==> src/rtl/bcd_cnt_pkg.sv <==
// -----------------------------------------------------------------------------
// bcd_cnt_pkg
//  Shared types and helpers for the N-digit BCD counter:
//   BCD_W / BCD_MAX  width and largest legal value of one BCD digit
//   dir_e            count direction encoding
//   digit_ctl_t      per-digit control bundle formed by the top level
//   bcd_sat()        clamp a nibble into 0..9
//   bcd_gt()         magnitude compare of two BCD values (up to 8 digits)
// -----------------------------------------------------------------------------
package bcd_cnt_pkg;

  localparam int         BCD_W   = 4;
  localparam logic [3:0] BCD_MAX = 4'h9;

  typedef enum logic {
    DIR_DOWN = 1'b0,
    DIR_UP   = 1'b1
  } dir_e;

  typedef struct packed {
    logic clr;
    logic load;
    logic inc;
    logic dec;
  } digit_ctl_t;

  function automatic logic [3:0] bcd_sat(input logic [3:0] nibble);
    return (nibble > BCD_MAX) ? BCD_MAX : nibble;
  endfunction

  // Legal BCD digits order exactly like their binary nibbles, so the first
  // differing nibble from the top decides the comparison.
  function automatic logic bcd_gt(input logic [31:0] a, input logic [31:0] b);
    for (int i = 7; i >= 0; i--) begin
      if (a[i*4 +: 4] != b[i*4 +: 4]) begin
        return (a[i*4 +: 4] > b[i*4 +: 4]);
      end
    end
    return 1'b0;
  endfunction

endpackage

==> src/rtl/bcd_digit.sv <==
// -----------------------------------------------------------------------------
// bcd_digit
//  One BCD digit register with wrap-around increment/decrement.
//  Ports:
//   CLK0      clock, rising edge
//   RST       asynchronous active-low reset (digit -> 0)
//   clr       synchronous clear (highest priority)
//   load      synchronous load of load_val
//   inc       step up, 9 -> 0
//   dec       step down, 0 -> 9
//   load_val  value taken on load (caller guarantees 0..9)
//   digit     current digit value
//   at_max    digit == 9
//   at_zero   digit == 0
// -----------------------------------------------------------------------------
module bcd_digit
  import bcd_cnt_pkg::*;
(
  input  logic             CLK0,
  input  logic             RST,
  input  logic             clr,
  input  logic             load,
  input  logic             inc,
  input  logic             dec,
  input  logic [BCD_W-1:0] load_val,
  output logic [BCD_W-1:0] digit,
  output logic             at_max,
  output logic             at_zero
);

  logic [BCD_W-1:0] digit_reg;
  logic [BCD_W-1:0] digit_next;

  always_comb begin
    digit_next = digit_reg;
    if (clr) begin
      digit_next = '0;
    end else if (load) begin
      digit_next = load_val;
    end else if (inc) begin
      digit_next = (digit_reg == BCD_MAX) ? 4'h0 : digit_reg + 4'd1;
    end else if (dec) begin
      digit_next = (digit_reg == 4'h0) ? BCD_MAX : digit_reg - 4'd1;
    end
  end

  always_ff @(posedge CLK0 or negedge RST) begin
    if (!RST) begin
      digit_reg <= '0;
    end else begin
      digit_reg <= digit_next;
    end
  end

  assign digit   = digit_reg;
  assign at_max  = (digit_reg == BCD_MAX);
  assign at_zero = (digit_reg == 4'h0);

endmodule

==> src/rtl/bcd_counter_n.sv <==
// -----------------------------------------------------------------------------
// bcd_counter_n
//  N-digit BCD up/down counter with programmable terminal value TOP.
//  Counting up, TOP wraps to 0; counting down, 0 wraps to TOP. Each digit's
//  step enable is a parallel AND of the lower digits' at_max/at_zero flags,
//  so no carry ripples through the digit registers.
//  Optional feature macro: BCD_CNT_LOAD_EN adds load/load_val with value
//  sanitising (nibbles clamped to 9, then the whole value clamped to TOP).
//  Parameters:
//   DIGITS    number of BCD digits (1..8)
//   TOP       BCD terminal count, every nibble 0..9
//  Ports:
//   CLK0      clock, rising edge
//   RST       asynchronous active-low reset (count=0, wrap=0)
//   en        count enable
//   up_dn     1 = up, 0 = down
//   clr       synchronous clear (beats load and en)
//   load      synchronous load (BCD_CNT_LOAD_EN only, beats en)
//   load_val  BCD value to load (BCD_CNT_LOAD_EN only)
//   count     current BCD count, digit 0 in bits [3:0]
//   tc        combinational terminal count: en and at the wrap point
//   wrap      registered one-cycle pulse in the cycle after a wrap edge
// -----------------------------------------------------------------------------
module bcd_counter_n
  import bcd_cnt_pkg::*;
#(
  parameter int                      DIGITS = 2,
  parameter logic [BCD_W*DIGITS-1:0] TOP    = {DIGITS{4'h9}}
)
(
  input  logic                      CLK0,
  input  logic                      RST,
  input  logic                      en,
  input  logic                      up_dn,
  input  logic                      clr,
`ifdef BCD_CNT_LOAD_EN
  input  logic                      load,
  input  logic [BCD_W*DIGITS-1:0]   load_val,
`endif
  output logic [BCD_W*DIGITS-1:0]   count,
  output logic                      tc,
  output logic                      wrap
);

  localparam int W = BCD_W * DIGITS;

  dir_e              dir;
  logic [W-1:0]      count_w;
  logic [W-1:0]      digit_src;     // per-digit value used whenever digits load
  logic [DIGITS-1:0] at_max_w;
  logic [DIGITS-1:0] at_zero_w;
  logic [DIGITS-1:0] low_max;       // all digits below this one are 9
  logic [DIGITS-1:0] low_zero;      // all digits below this one are 0
  logic              load_eff;
  logic              at_top;
  logic              all_zero;
  logic              step_up;
  logic              step_dn;
  logic              wrap_reg;
  digit_ctl_t        ctl [DIGITS];

  assign dir = up_dn ? DIR_UP : DIR_DOWN;

`ifdef BCD_CNT_LOAD_EN
  logic [W-1:0] load_sat;
  logic [W-1:0] load_san;

  for (genvar gi = 0; gi < DIGITS; gi++) begin : g_sat
    assign load_sat[gi*BCD_W +: BCD_W] = bcd_sat(load_val[gi*BCD_W +: BCD_W]);
  end

  assign load_san  = bcd_gt(32'(load_sat), 32'(TOP)) ? TOP : load_sat;
  assign load_eff  = load;
  // An external load and a down-wrap never coincide (load blocks stepping),
  // so one mux feeds every digit's load_val.
  assign digit_src = load_eff ? load_san : TOP;
`else
  assign load_eff  = 1'b0;
  assign digit_src = TOP;
`endif

  assign at_top   = (count_w == TOP);
  assign all_zero = &at_zero_w;

  // Counting steps only happen when neither clr nor load claims the edge.
  assign step_up = en & (dir == DIR_UP)   & ~clr & ~load_eff;
  assign step_dn = en & (dir == DIR_DOWN) & ~clr & ~load_eff;

  for (genvar gi = 0; gi < DIGITS; gi++) begin : g_digit
    if (gi == 0) begin : g_lsd
      assign low_max[gi]  = 1'b1;
      assign low_zero[gi] = 1'b1;
    end else begin : g_upper
      assign low_max[gi]  = &at_max_w[gi-1:0];
      assign low_zero[gi] = &at_zero_w[gi-1:0];
    end

    // Up-wrap at TOP clears every digit; down-wrap at 0 loads TOP into every
    // digit. Otherwise a digit steps when all lower digits are at their limit.
    assign ctl[gi] = '{
      clr:  clr | (step_up & at_top),
      load: ~clr & (load_eff | (step_dn & all_zero)),
      inc:  step_up & ~at_top & low_max[gi],
      dec:  step_dn & ~all_zero & low_zero[gi]
    };

    bcd_digit u_digit (
      .CLK0     (CLK0),
      .RST      (RST),
      .clr      (ctl[gi].clr),
      .load     (ctl[gi].load),
      .inc      (ctl[gi].inc),
      .dec      (ctl[gi].dec),
      .load_val (digit_src[gi*BCD_W +: BCD_W]),
      .digit    (count_w[gi*BCD_W +: BCD_W]),
      .at_max   (at_max_w[gi]),
      .at_zero  (at_zero_w[gi])
    );
  end

  always_ff @(posedge CLK0 or negedge RST) begin
    if (!RST) begin
      wrap_reg <= 1'b0;
    end else begin
      wrap_reg <= (step_up & at_top) | (step_dn & all_zero);
    end
  end

  assign count = count_w;
  assign tc    = en & ((up_dn & at_top) | (~up_dn & all_zero));
  assign wrap  = wrap_reg;

endmodule
==> config.mk <==
export PLATFORM = asap7
export DESIGN_NAME = bcd_counter_n
export DESIGN_NICKNAME = d
export VERILOG_FILES = /design/src/rtl/bcd_cnt_pkg.sv /design/src/rtl/bcd_digit.sv /design/src/rtl/bcd_counter_n.sv
export SDC_FILE = /design/constraint.sdc
export NUM_CORES = 1
export LEC_CHECK = 0
export BUFFER_PORTS_ARGS = -buffer_cell BUFx4_ASAP7_75t_R
export CAP_MARGIN = 20
export CORE_ASPECT_RATIO = 1.1
export CORE_UTILIZATION = 50
export CORNER = WC
export CTS_CLUSTER_DIAMETER = 15
export DETAILED_ROUTE_END_ITERATION = 6
export PLACE_DENSITY = 0.72
export SETUP_SLACK_MARGIN = 50.0
export SYNTH_ARGS = -nofsm -noshare
export SYNTH_HDL_FRONTEND = slang
export SYNTH_HIERARCHICAL = 1
export SYNTH_MINIMUM_KEEP_SIZE = 0
export SYNTH_SLANG_ARGS = --single-unit
export TNS_END_PERCENT = 1
==> constraint.sdc <==
# times in ps, capacitances in fF
create_clock -name CLK0 -period 1427 [get_ports CLK0]
set_input_delay 285.4 -clock CLK0 [delete_from_list [all_inputs] [get_ports CLK0]]
set_output_delay 285.4 -clock CLK0 [all_outputs]
set_load 1 [all_outputs]
==> results.py, run 1 <==
metrics = {
    "critical_path": {
        "critPathKind": "input pin to primary output",
        "endpoint_kind": "primary output",
        "start_kind": "input pin",
        "critPathMaxFanout": 2,
        "r2r_end": "g_digit[1].u_digit/digit[2]",
        "worst-r2r-setup-slack_ps": 847,
        "reg2reg_depth": 8,
        "cp_common_cell": "BUFx4",
        "critical_path_arrival_ps": 439,
        "cpMaxStageDelayCell": "AND4x1",
        "slowest_delay_ps": 42,
        "r2r_start": "g_digit[0].u_digit/digit[0]",
        "cp.required_ps": 1142,
        "crit_chain": "BUFx4 > INVx1 > AND4x1 > AO21x1 > BUFx4",
    },
    "flow_run": {
        "drv_cap": 0,
    },
    "worst_hold_path": {
        "min_path_type": "flip-flop to flip-flop",
        "whs_endpoint": "g_digit[1].u_digit/digit[1]",
        "min_from": "g_digit[1].u_digit/digit[1]",
        "holdPathStages": 1,
    },
    "grt": {
        "grt_max_degree": 13,
        "global_route.usage.total_pct": 6.637,
        "grt-ovfl-total": 0,
        "grt_pass1_vias": 1105,
        "grt_pass1_wl_um": 470,
    },
    "power_and_ir_drop": {
        "powerDensity_nw_per_um2": 2542,
        "p_leak_nw": 181.4,
        "peakVddDrop_mv": 1.515,
    },
    "layout": {
        "drive_gt1_share_pct": 33.55,
        "area.growth.synth_to_final_pct": 18.85,
        "fill_cells": 189,
        "diodes": 0,
        "finish.net_count": 161,
        "largest_reg_flops": 8,
    },
    "routing": {
        "routed_wl_um": 276,
        "vias": 1200,
        "wl_per_cell_um": 1.415,
        "drt_iter0_drc": 30,
        "first_pass_iters": 3,
        "drc": 0,
        "via_per_inst": 6.154,
        "ant_nets": 0,
    },
    "timing": {
        "setup_viol_count_final": 0,
        "tightest_slew_ps": 141.6,
        "finClkSkew_ps": 3.807,
        "slew_viol_final": 0,
        "hold_viol": 0,
        "period_minus_slack_ps": 724.3,
        "rsz0062_at_grt": "no",
        "post-route-period-util_pct": 50.76,
        "max_freq_ghz": 1.381,
        "slew-limit-headroom_pct": 55.74,
        "setup_slack_ps": 702.7,
        "fin_tns_setup_ps": 0,
    },
    "yosys": {
        "yosys_warnings": 34,
        "avgSynthCellArea_um2": 0.1096,
        "synth_cells": 132,
        "synth_area_um2": 14.46,
    },
    "floorplan": {
        "rows": 20,
        "design.die.area_um2": 54.47,
        "die_x_um": 7.128,
        "die_y_um": 7.641,
        "start_util_pct": 52.77,
        "io_pins": 15,
        "core_area_um2": 27.41,
    },
    "clocking": {
        "cts_buffers": 3,
        "cts.repair.resized": 0,
        "cts_tree": "done",
        "cts_hold_buffers": 0,
        "clkSinkCount": 9,
        "clock-root-buffer": "BUFx2",
        "clk_pin_slew_ps": 25,
        "clk_latency_ps": 56,
        "postCtsSetupBuffers": 0,
        "htree_num_levels": 1,
        "ctsLongestPathBuffers": 2,
    },
    "placed_design": {
        "routabilityCongestion": 0.4918,
        "port_buffers": 14,
        "hpwlAfterDp_um": 225.9,
        "place_ws_ps": 703.0,
    },
    "outcome": {
        "run_status": "finished clean",
    },
}
[per-layer routing]
layer	vias up	share of wire (%)	wire, µm	track usage (%)
M6	0	0	0	0
M4	11	5.1	14	1.466
M1	487	-	-	-
M3	42	50	137	13.09
M7	-	0	0	0
M2	660	42	116	15.58
M5	0	2.5	7	2.171
[cells in the final DEF (no fill, tap or decap)]
| cell | n |
|---|---|
| INVx1 | 21 |
| OA21x2 | 15 |
| BUFx4 | 14 |
| AND3x1 | 13 |
| TIEHIx1 | 13 |
| DFFASRHQNx1 | 9 |
| AND4x1 | 8 |
| NOR2x1 | 7 |
| OR4x1 | 4 |
| AO21x1 | 4 |
| BUFx2 | 4 |
| OAI21x1 | 4 |
| OAI22x1 | 4 |
| TIELOx1 | 4 |
| NAND2x1 | 4 |
| OR3x1 | 4 |
| AND2x2 | 3 |
| OR2x2 | 3 |
| INVx3 | 2 |
| INVx2 | 2 |
| OR4x2 | 2 |
| OA211x2 | 2 |
| AO32x1 | 2 |
| XOR2x2 | 2 |
| AND5x1 | 2 |
| OA31x2 | 2 |
| AO33x2 | 1 |
[worst max-delay path by stage]
stage / from / to / slack (ps) / cells past startpoint
after global placement: up_dn / tc / 705 / 5
after detailed placement: up_dn / tc / 703 / 5
after global routing: g_digit[0].u_digit/digit[0] / tc / 686 / 6
after CTS: up_dn / tc / 702 / 5
after floorplan: up_dn / tc / 778 / 3
final: up_dn / tc / 703 / 5
[report_power, final]
group / total (W) / internal (W) / switching, W / leakage [nW]
sequential: 0.0000126 / 0.00000744 / 0.00000518 / 18.6
clock: 0.00000407 / 0.00000220 / 0.00000187 / 3.77
combinational: 0.0000270 / 0.0000153 / 0.0000116 / 159
[worst max-delay path, delay by kind of cell]
family	cells	cell delay, ps
buffers and inverters	3	86
AO/OA/AOI/OAI	1	25
AND/OR/NAND/NOR	1	42
[per-stage QoR]
| step | hold WS, ps | cells | instance area (µm²) | utilization [%] | total power [W] |
|---|---|---|---|---|---|
| 2_1_floorplan | 105.4 | 145 | 15.03 | - | 0.00003567 |
| 3_5_place_dp | 127.8 | 191 | 16.90 | 61.65 | 0.00003966 |
| 3_3_place_gp | 128.9 | 191 | 16.90 | 61.65 | 0.00003930 |
| 4_1_cts | 127.7 | 195 | 17.19 | 62.71 | 0.00004384 |
| 5_1_grt | 132.1 | 195 | 17.19 | 62.71 | 0.00004569 |
| 6_report | 126.2 | 195 | 17.19 | 62.71 | 0.00004370 |
[final cells by class]
cell class                 instances  area [µm²]  share of cell area [%]
multi-input combinational         86       8.967                   52.16
sequential                         9       3.412                   19.85
timing repair buffer              14       1.429                   8.312
inverter                          25       1.181                   6.870
tap                               40       1.166                   6.785
tie                               17      0.7436                   4.326
clock buffer                       4      0.2916                   1.696
(Power assumes the default switching activity.)
==> run 2, diff against run 1 <==
--- a/config.mk
+++ b/config.mk
@@ -5,6 +5,7 @@
 export SDC_FILE = /design/constraint.sdc
 export NUM_CORES = 1
 export LEC_CHECK = 0
+export ABC_AREA = 1
 export BUFFER_PORTS_ARGS = -buffer_cell BUFx4_ASAP7_75t_R
 export CAP_MARGIN = 20
 export CORE_ASPECT_RATIO = 1.1
@@ -12,7 +13,7 @@
 export CORNER = WC
 export CTS_CLUSTER_DIAMETER = 15
 export DETAILED_ROUTE_END_ITERATION = 6
-export PLACE_DENSITY = 0.72
+export PLACE_DENSITY = 0.74
 export SETUP_SLACK_MARGIN = 50.0
 export SYNTH_ARGS = -nofsm -noshare
 export SYNTH_HDL_FRONTEND = slang
==> constraint.sdc (replaced) <==
# times in ps, capacitances in fF
create_clock -name CLK0 -period 610 [get_ports CLK0]
set_input_delay 122 -clock CLK0 [delete_from_list [all_inputs] [get_ports CLK0]]
set_output_delay 122 -clock CLK0 [all_outputs]
set_load 1 [all_outputs]
==> results.py, run 2 <==
metrics = {
    "outcome": {
        "run_status": "finished clean",
    },
    "clocking": {
        "clkSinkCount": 9,
        "postCtsSetupBuffers": 0,
        "clk_pin_slew_ps": 26,
        "cts_hold_buffers": 0,
        "htree_num_levels": 1,
        "ctsLongestPathBuffers": 2,
        "cts_buffers": 3,
        "cts_tree": "done",
        "clock-root-buffer": "BUFx2",
        "cts.repair.resized": 0,
        "clk_latency_ps": 55,
    },
    "timing": {
        "max_freq_ghz": 1.825,
        "hold_viol": 0,
        "slew_viol_final": 0,
        "rsz0062_at_grt": "yes",
        "tightest_slew_ps": 139.0,
        "fin_tns_setup_ps": 0,
        "period_minus_slack_ps": 547.9,
        "post-route-period-util_pct": 89.82,
        "finClkSkew_ps": 4.039,
        "slew-limit-headroom_pct": 56.56,
        "setup_slack_ps": 62.08,
        "setup_viol_count_final": 0,
    },
    "grt": {
        "grt_pass1_wl_um": 543,
        "grt_pass1_vias": 1224,
        "grt_max_degree": 11,
        "global_route.usage.total_pct": 6.581,
        "grt-ovfl-total": 0,
    },
    "yosys": {
        "avgSynthCellArea_um2": 0.1182,
        "synth_cells": 155,
        "yosys_warnings": 34,
        "synth_area_um2": 18.33,
    },
    "floorplan": {
        "die_y_um": 8.349,
        "rows": 23,
        "io_pins": 15,
        "design.die.area_um2": 64.89,
        "start_util_pct": 51.56,
        "die_x_um": 7.772,
        "core_area_um2": 35.55,
    },
    "routing": {
        "wl_m3_um": 161,
        "wl_per_cell_um": 1.353,
        "routed_wl_um": 314,
        "ant_nets": 0,
        "m2Wirelength_um": 131,
        "drt_iter0_drc": 18,
        "via_per_inst": 5.422,
        "drc": 0,
        "wl_m4_um": 15,
        "vias": 1258,
        "first_pass_iters": 2,
    },
    "worst_hold_path": {
        "min_path_type": "input pin to async pin",
    },
    "layout": {
        "layout_common_cells": "OAI21x1 (28), INVx1 (20), NAND2x1 (17), NOR2x1 (17), BUFx4 (14)",
        "diodes": 0,
        "area.growth.synth_to_final_pct": 17.34,
        "final_common_cell": "OAI21x1",
        "finish.net_count": 192,
        "design_area_um2": 21.51,
        "drive_gt1_share_pct": 33.87,
        "largest_reg_flops": 8,
    },
    "power_and_ir_drop": {
        "power_w": 0.0001038,
        "powerDensity_nw_per_um2": 4825,
        "p_leak_nw": 244.4,
        "peakVddDrop_mv": 3.267,
    },
    "critical_path": {
        "slowest_delay_ps": 145,
        "start_kind": "flip-flop",
        "critical_path_arrival_ps": 426,
        "critPathKind": "flip-flop to primary output",
        "endpoint_kind": "primary output",
        "cp_common_cell": "INVx1",
        "cp.required_ps": 488,
        "crit_chain": "INVx1 > INVx1 > NAND2x1 > NOR2x1 > NAND2x2 > OAI21x1 > BUFx4",
        "critPathMaxFanout": 5,
        "cpMaxStageDelayCell": "DFFASRHQNx1",
    },
    "placed_design": {
        "place_ws_ps": 61.38,
        "routabilityCongestion": 0.4919,
        "port_buffers": 14,
        "placed_cell_area_um2": 21.00,
        "hpwlAfterDp_um": 276.9,
    },
    "flow_run": {
        "drv_cap": 0,
    },
}
-- run 2: cell type report --
| type | count | area, µm² |
|---|---|---|
| Inverter | 31 | 1.662 |
| Tap cell | 46 | 1.341 |
| Sequential cell | 9 | 3.412 |
| Timing Repair Buffer | 18 | 1.793 |
| Multi-Input combinational cell | 107 | 12.26 |
| Clock buffer | 4 | 0.2916 |
| Fill cell | 229 | 14.04 |
| Tie cell | 17 | 0.7436 |
-- run 2: metrics by stage --
step | hold slack [ps] | cells | utilization, %
after floorplan | 93.75 | 168 | -
after global placement | 127.9 | 226 | 59.06
after detailed placement | 127.9 | 226 | 59.06
after CTS | 65.24 | 230 | 59.89
after global routing | 62.45 | 232 | 60.50
final | 65.37 | 232 | 60.50
-- run 2: critical path, delay by kind of cell, from the launching register on --
kind	cells	cell delay, ps
AND/OR/NAND/NOR	3	78
flip-flops	1	145
AO/OA/AOI/OAI	1	17
buffers and inverters	3	128
-- run 2: power by group --
| part | internal, W | total (W) | switching, W |
|---|---|---|---|
| logic | 0.0000308 | 0.0000725 | 0.0000414 |
| registers | 0.0000148 | 0.0000219 | 0.00000708 |
| clock network | 0.00000514 | 0.00000945 | 0.00000430 |
| total | 0.0000507 | 0.000104 | 0.0000528 |
-- run 2: metal layers --
layer | share of wire [%] | track usage, %
M2 | 42 | 15.42
M3 | 51 | 13.58
M4 | 4.8 | 0.7171
M5 | 1.9 | 2.081
M6 | 0 | 0
M7 | 0 | 0
-- run 2: path summary, 6_finish.rpt --
| path | startpoint | end | slack (ps) | cells after the start |
|---|---|---|---|---|
| min in group CLK0 | clr | wrap | 124 | 4 |
| min reg2reg | g_digit[0].u_digit/digit[1] | g_digit[0].u_digit/digit[1] | 154 | 3 |
| max reg2reg | g_digit[1].u_digit/digit[1] | g_digit[0].u_digit/digit[2] | 66 | 10 |
| max in group asynchronous | RST | g_digit[0].u_digit/digit[3] | 528 | 1 |
| max | g_digit[1].u_digit/digit[1] | tc | 62 | 7 |
| min | RST | g_digit[1].u_digit/digit[3] | 65 | 1 |
==> run 3, diff against run 2 <==
--- a/config.mk
+++ b/config.mk
@@ -5,7 +5,6 @@
 export SDC_FILE = /design/constraint.sdc
 export NUM_CORES = 1
 export LEC_CHECK = 0
-export ABC_AREA = 1
 export BUFFER_PORTS_ARGS = -buffer_cell BUFx4_ASAP7_75t_R
 export CAP_MARGIN = 20
 export CORE_ASPECT_RATIO = 1.1
@@ -13,7 +12,7 @@
 export CORNER = WC
 export CTS_CLUSTER_DIAMETER = 15
 export DETAILED_ROUTE_END_ITERATION = 6
-export PLACE_DENSITY = 0.74
+export PLACE_DENSITY = 0.75
 export SETUP_SLACK_MARGIN = 50.0
 export SYNTH_ARGS = -nofsm -noshare
 export SYNTH_HDL_FRONTEND = slang
==> results.py, run 3 (same netlist as run 1, synthesis figures left out) <==
metrics = {
    "critical_path": {
        "reg2reg_depth": 8,
        "cp_common_cell": "AND3x1",
        "crit_chain": "BUFx3 > AND2x2 > AND3x1 > AND3x1 > BUFx2 > OR4x2 > OA211x2 > AO32x1",
        "critPathKind": "flip-flop to flip-flop",
        "cpMaxStageDelayCell": "DFFASRHQNx1",
        "start_kind": "flip-flop",
        "cp.required_ps": 662,
        "critical_path_arrival_ps": 593,
        "critPathMaxFanout": 8,
        "slowest_delay_ps": 118,
        "endpoint_kind": "flip-flop",
    },
    "power_and_ir_drop": {
        "p_int_w": 0.00006239,
        "switchingPower_w": 0.00004590,
        "power_w": 0.0001085,
        "p_sw_share_pct": 42.31,
        "pwr-share-seq_pct": 23.2,
        "peakVddDrop_mv": 3.533,
        "combPwrFrac_pct": 67.4,
        "clkPwrFrac_pct": 9.4,
        "p_leak_nw": 194.0,
        "powerDensity_nw_per_um2": 6025,
    },
    "clocking": {
        "ctsLongestPathBuffers": 2,
        "postCtsSetupBuffers": 0,
        "clk_pin_slew_ps": 31,
        "cts.repair.resized": 0,
        "clock-root-buffer": "BUFx2",
        "clkSinkCount": 9,
        "cts_tree": "done",
        "cts_hold_buffers": 0,
        "clk_latency_ps": 58,
        "cts_buffers": 3,
        "htree_num_levels": 1,
    },
    "routing": {
        "wl_m4_um": 30,
        "ant_nets": 0,
        "drt_iter0_drc": 49,
        "m2Wirelength_um": 116,
        "first_pass_iters": 3,
        "vias": 1310,
        "wl_m3_um": 146,
        "via_per_inst": 6.359,
        "drc": 0,
        "wl_per_cell_um": 1.466,
        "routed_wl_um": 302,
    },
    "flow_run": {
        "drv_cap": 0,
    },
    "layout": {
        "finish.net_count": 172,
        "layout_common_cells": "INVx1 (21), OA21x2 (15), BUFx2 (14), BUFx4 (14)",
        "fill_cells": 169,
        "regArea_um2": 3.412,
        "design_area_um2": 18.01,
        "diodes": 0,
        "fin_util_pct": 65.69,
        "drive_gt1_share_pct": 37.95,
        "final_common_cell": "INVx1",
        "area.growth.synth_to_final_pct": 24.50,
        "multi_input_area_um2": 8.967,
        "largest_reg_flops": 8,
    },
    "timing": {
        "period_minus_slack_ps": 541.0,
        "max_freq_ghz": 1.848,
        "slew-limit-headroom_pct": 58.82,
        "tightest_slew_ps": 131.8,
        "slew_viol_final": 0,
        "fin_tns_setup_ps": 0,
        "post-route-period-util_pct": 88.69,
        "finClkSkew_ps": 4.513,
        "setup_viol_count_final": 0,
        "setup_slack_ps": 68.97,
        "hold_viol": 0,
        "rsz0062_at_grt": "no",
    },
    "floorplan": {
        "start_util_pct": 52.77,
        "rows": 20,
        "design.die.area_um2": 54.47,
        "io_pins": 15,
        "core_area_um2": 27.41,
        "die_x_um": 7.128,
        "die_y_um": 7.641,
    },
    "placed_design": {
        "port_buffers": 14,
        "placed_cell_area_um2": 17.19,
        "hpwlAfterDp_um": 233.9,
        "place_ws_ps": 61.83,
        "routabilityCongestion": 0.5231,
    },
    "grt": {
        "grt_max_degree": 10,
        "grt-ovfl-total": 0,
        "global_route.usage.total_pct": 7.014,
        "grt_pass1_wl_um": 495,
        "grt_pass1_vias": 1099,
    },
    "outcome": {
        "run_status": "finished clean",
    },
    "worst_hold_path": {
        "min_path_type": "input pin to async pin",
    },
}
==> run 3: path summary, 6_finish.rpt <==
| kind | start | endpoint | slack (ps) |
|---|---|---|---|
| max | g_digit[1].u_digit/digit[0] | g_digit[0].u_digit/digit[2] | 69 |
| min | RST | g_digit[0].u_digit/digit[0] | 62 |
| max reg2reg | g_digit[1].u_digit/digit[0] | g_digit[0].u_digit/digit[2] | 69 |
| min reg2reg | g_digit[1].u_digit/digit[1] | g_digit[1].u_digit/digit[1] | 129 |
| max in group asynchronous | RST | g_digit[1].u_digit/digit[3] | 529 |
| min in group CLK0 | g_digit[1].u_digit/digit[1] | g_digit[1].u_digit/digit[1] | 129 |
==> run 3: routing by layer <==
| metal | track usage (%) | share of wire (%) | up-vias |
|---|---|---|---|
| M7 | 0 | 0 | - |
| M6 | 0 | 0 | 0 |
| M5 | 2.171 | 2.6 | 0 |
| M4 | 1.543 | 9.9 | 10 |
| M3 | 13.09 | 48 | 76 |
| M2 | 17.51 | 38 | 715 |
| M1 | - | - | 509 |
==> run 3: area by class of cell <==
| type | instances | area share (%) |
|---|---|---|
| multi-input cells | 86 | 49.80 |
| flip-flops and latches | 9 | 18.95 |
| repair buffers | 25 | 12.47 |
| inverters | 25 | 6.559 |
| well taps | 40 | 6.478 |
| tie cells | 17 | 4.130 |
| clock buffers | 4 | 1.619 |
==> run 3: through the flow <==
stage | std cells | hold slack (ps)
finish | 206 | 62.37
global route | 206 | 60.09
CTS | 199 | 61.97
detailed placement | 195 | 115.0
global placement | 195 | 114.2
floorplan | 145 | 93.75
==> run 3: worst max-delay path, delay by kind of cell (launching register included) <==
| family | cells | cell delay [ps] |
|---|---|---|
| and+or+nand+nor | 4 | 205 |
| buffers and inverters | 2 | 100 |
| AOI/OAI and AO/OA | 2 | 112 |
| DFF | 1 | 118 |
==> run 3: power groups by stage <==
stage,clock (W),combinational [W],sequential [W]
final,0.0000102,0.0000731,0.0000251
after global routing,0.0000110,0.0000763,0.0000257
after CTS,0.0000105,0.0000677,0.0000262
after detailed placement,0,0.0000675,0.0000264
after global placement,0,0.0000670,0.0000263
after floorplan,0,0.0000630,0.0000203
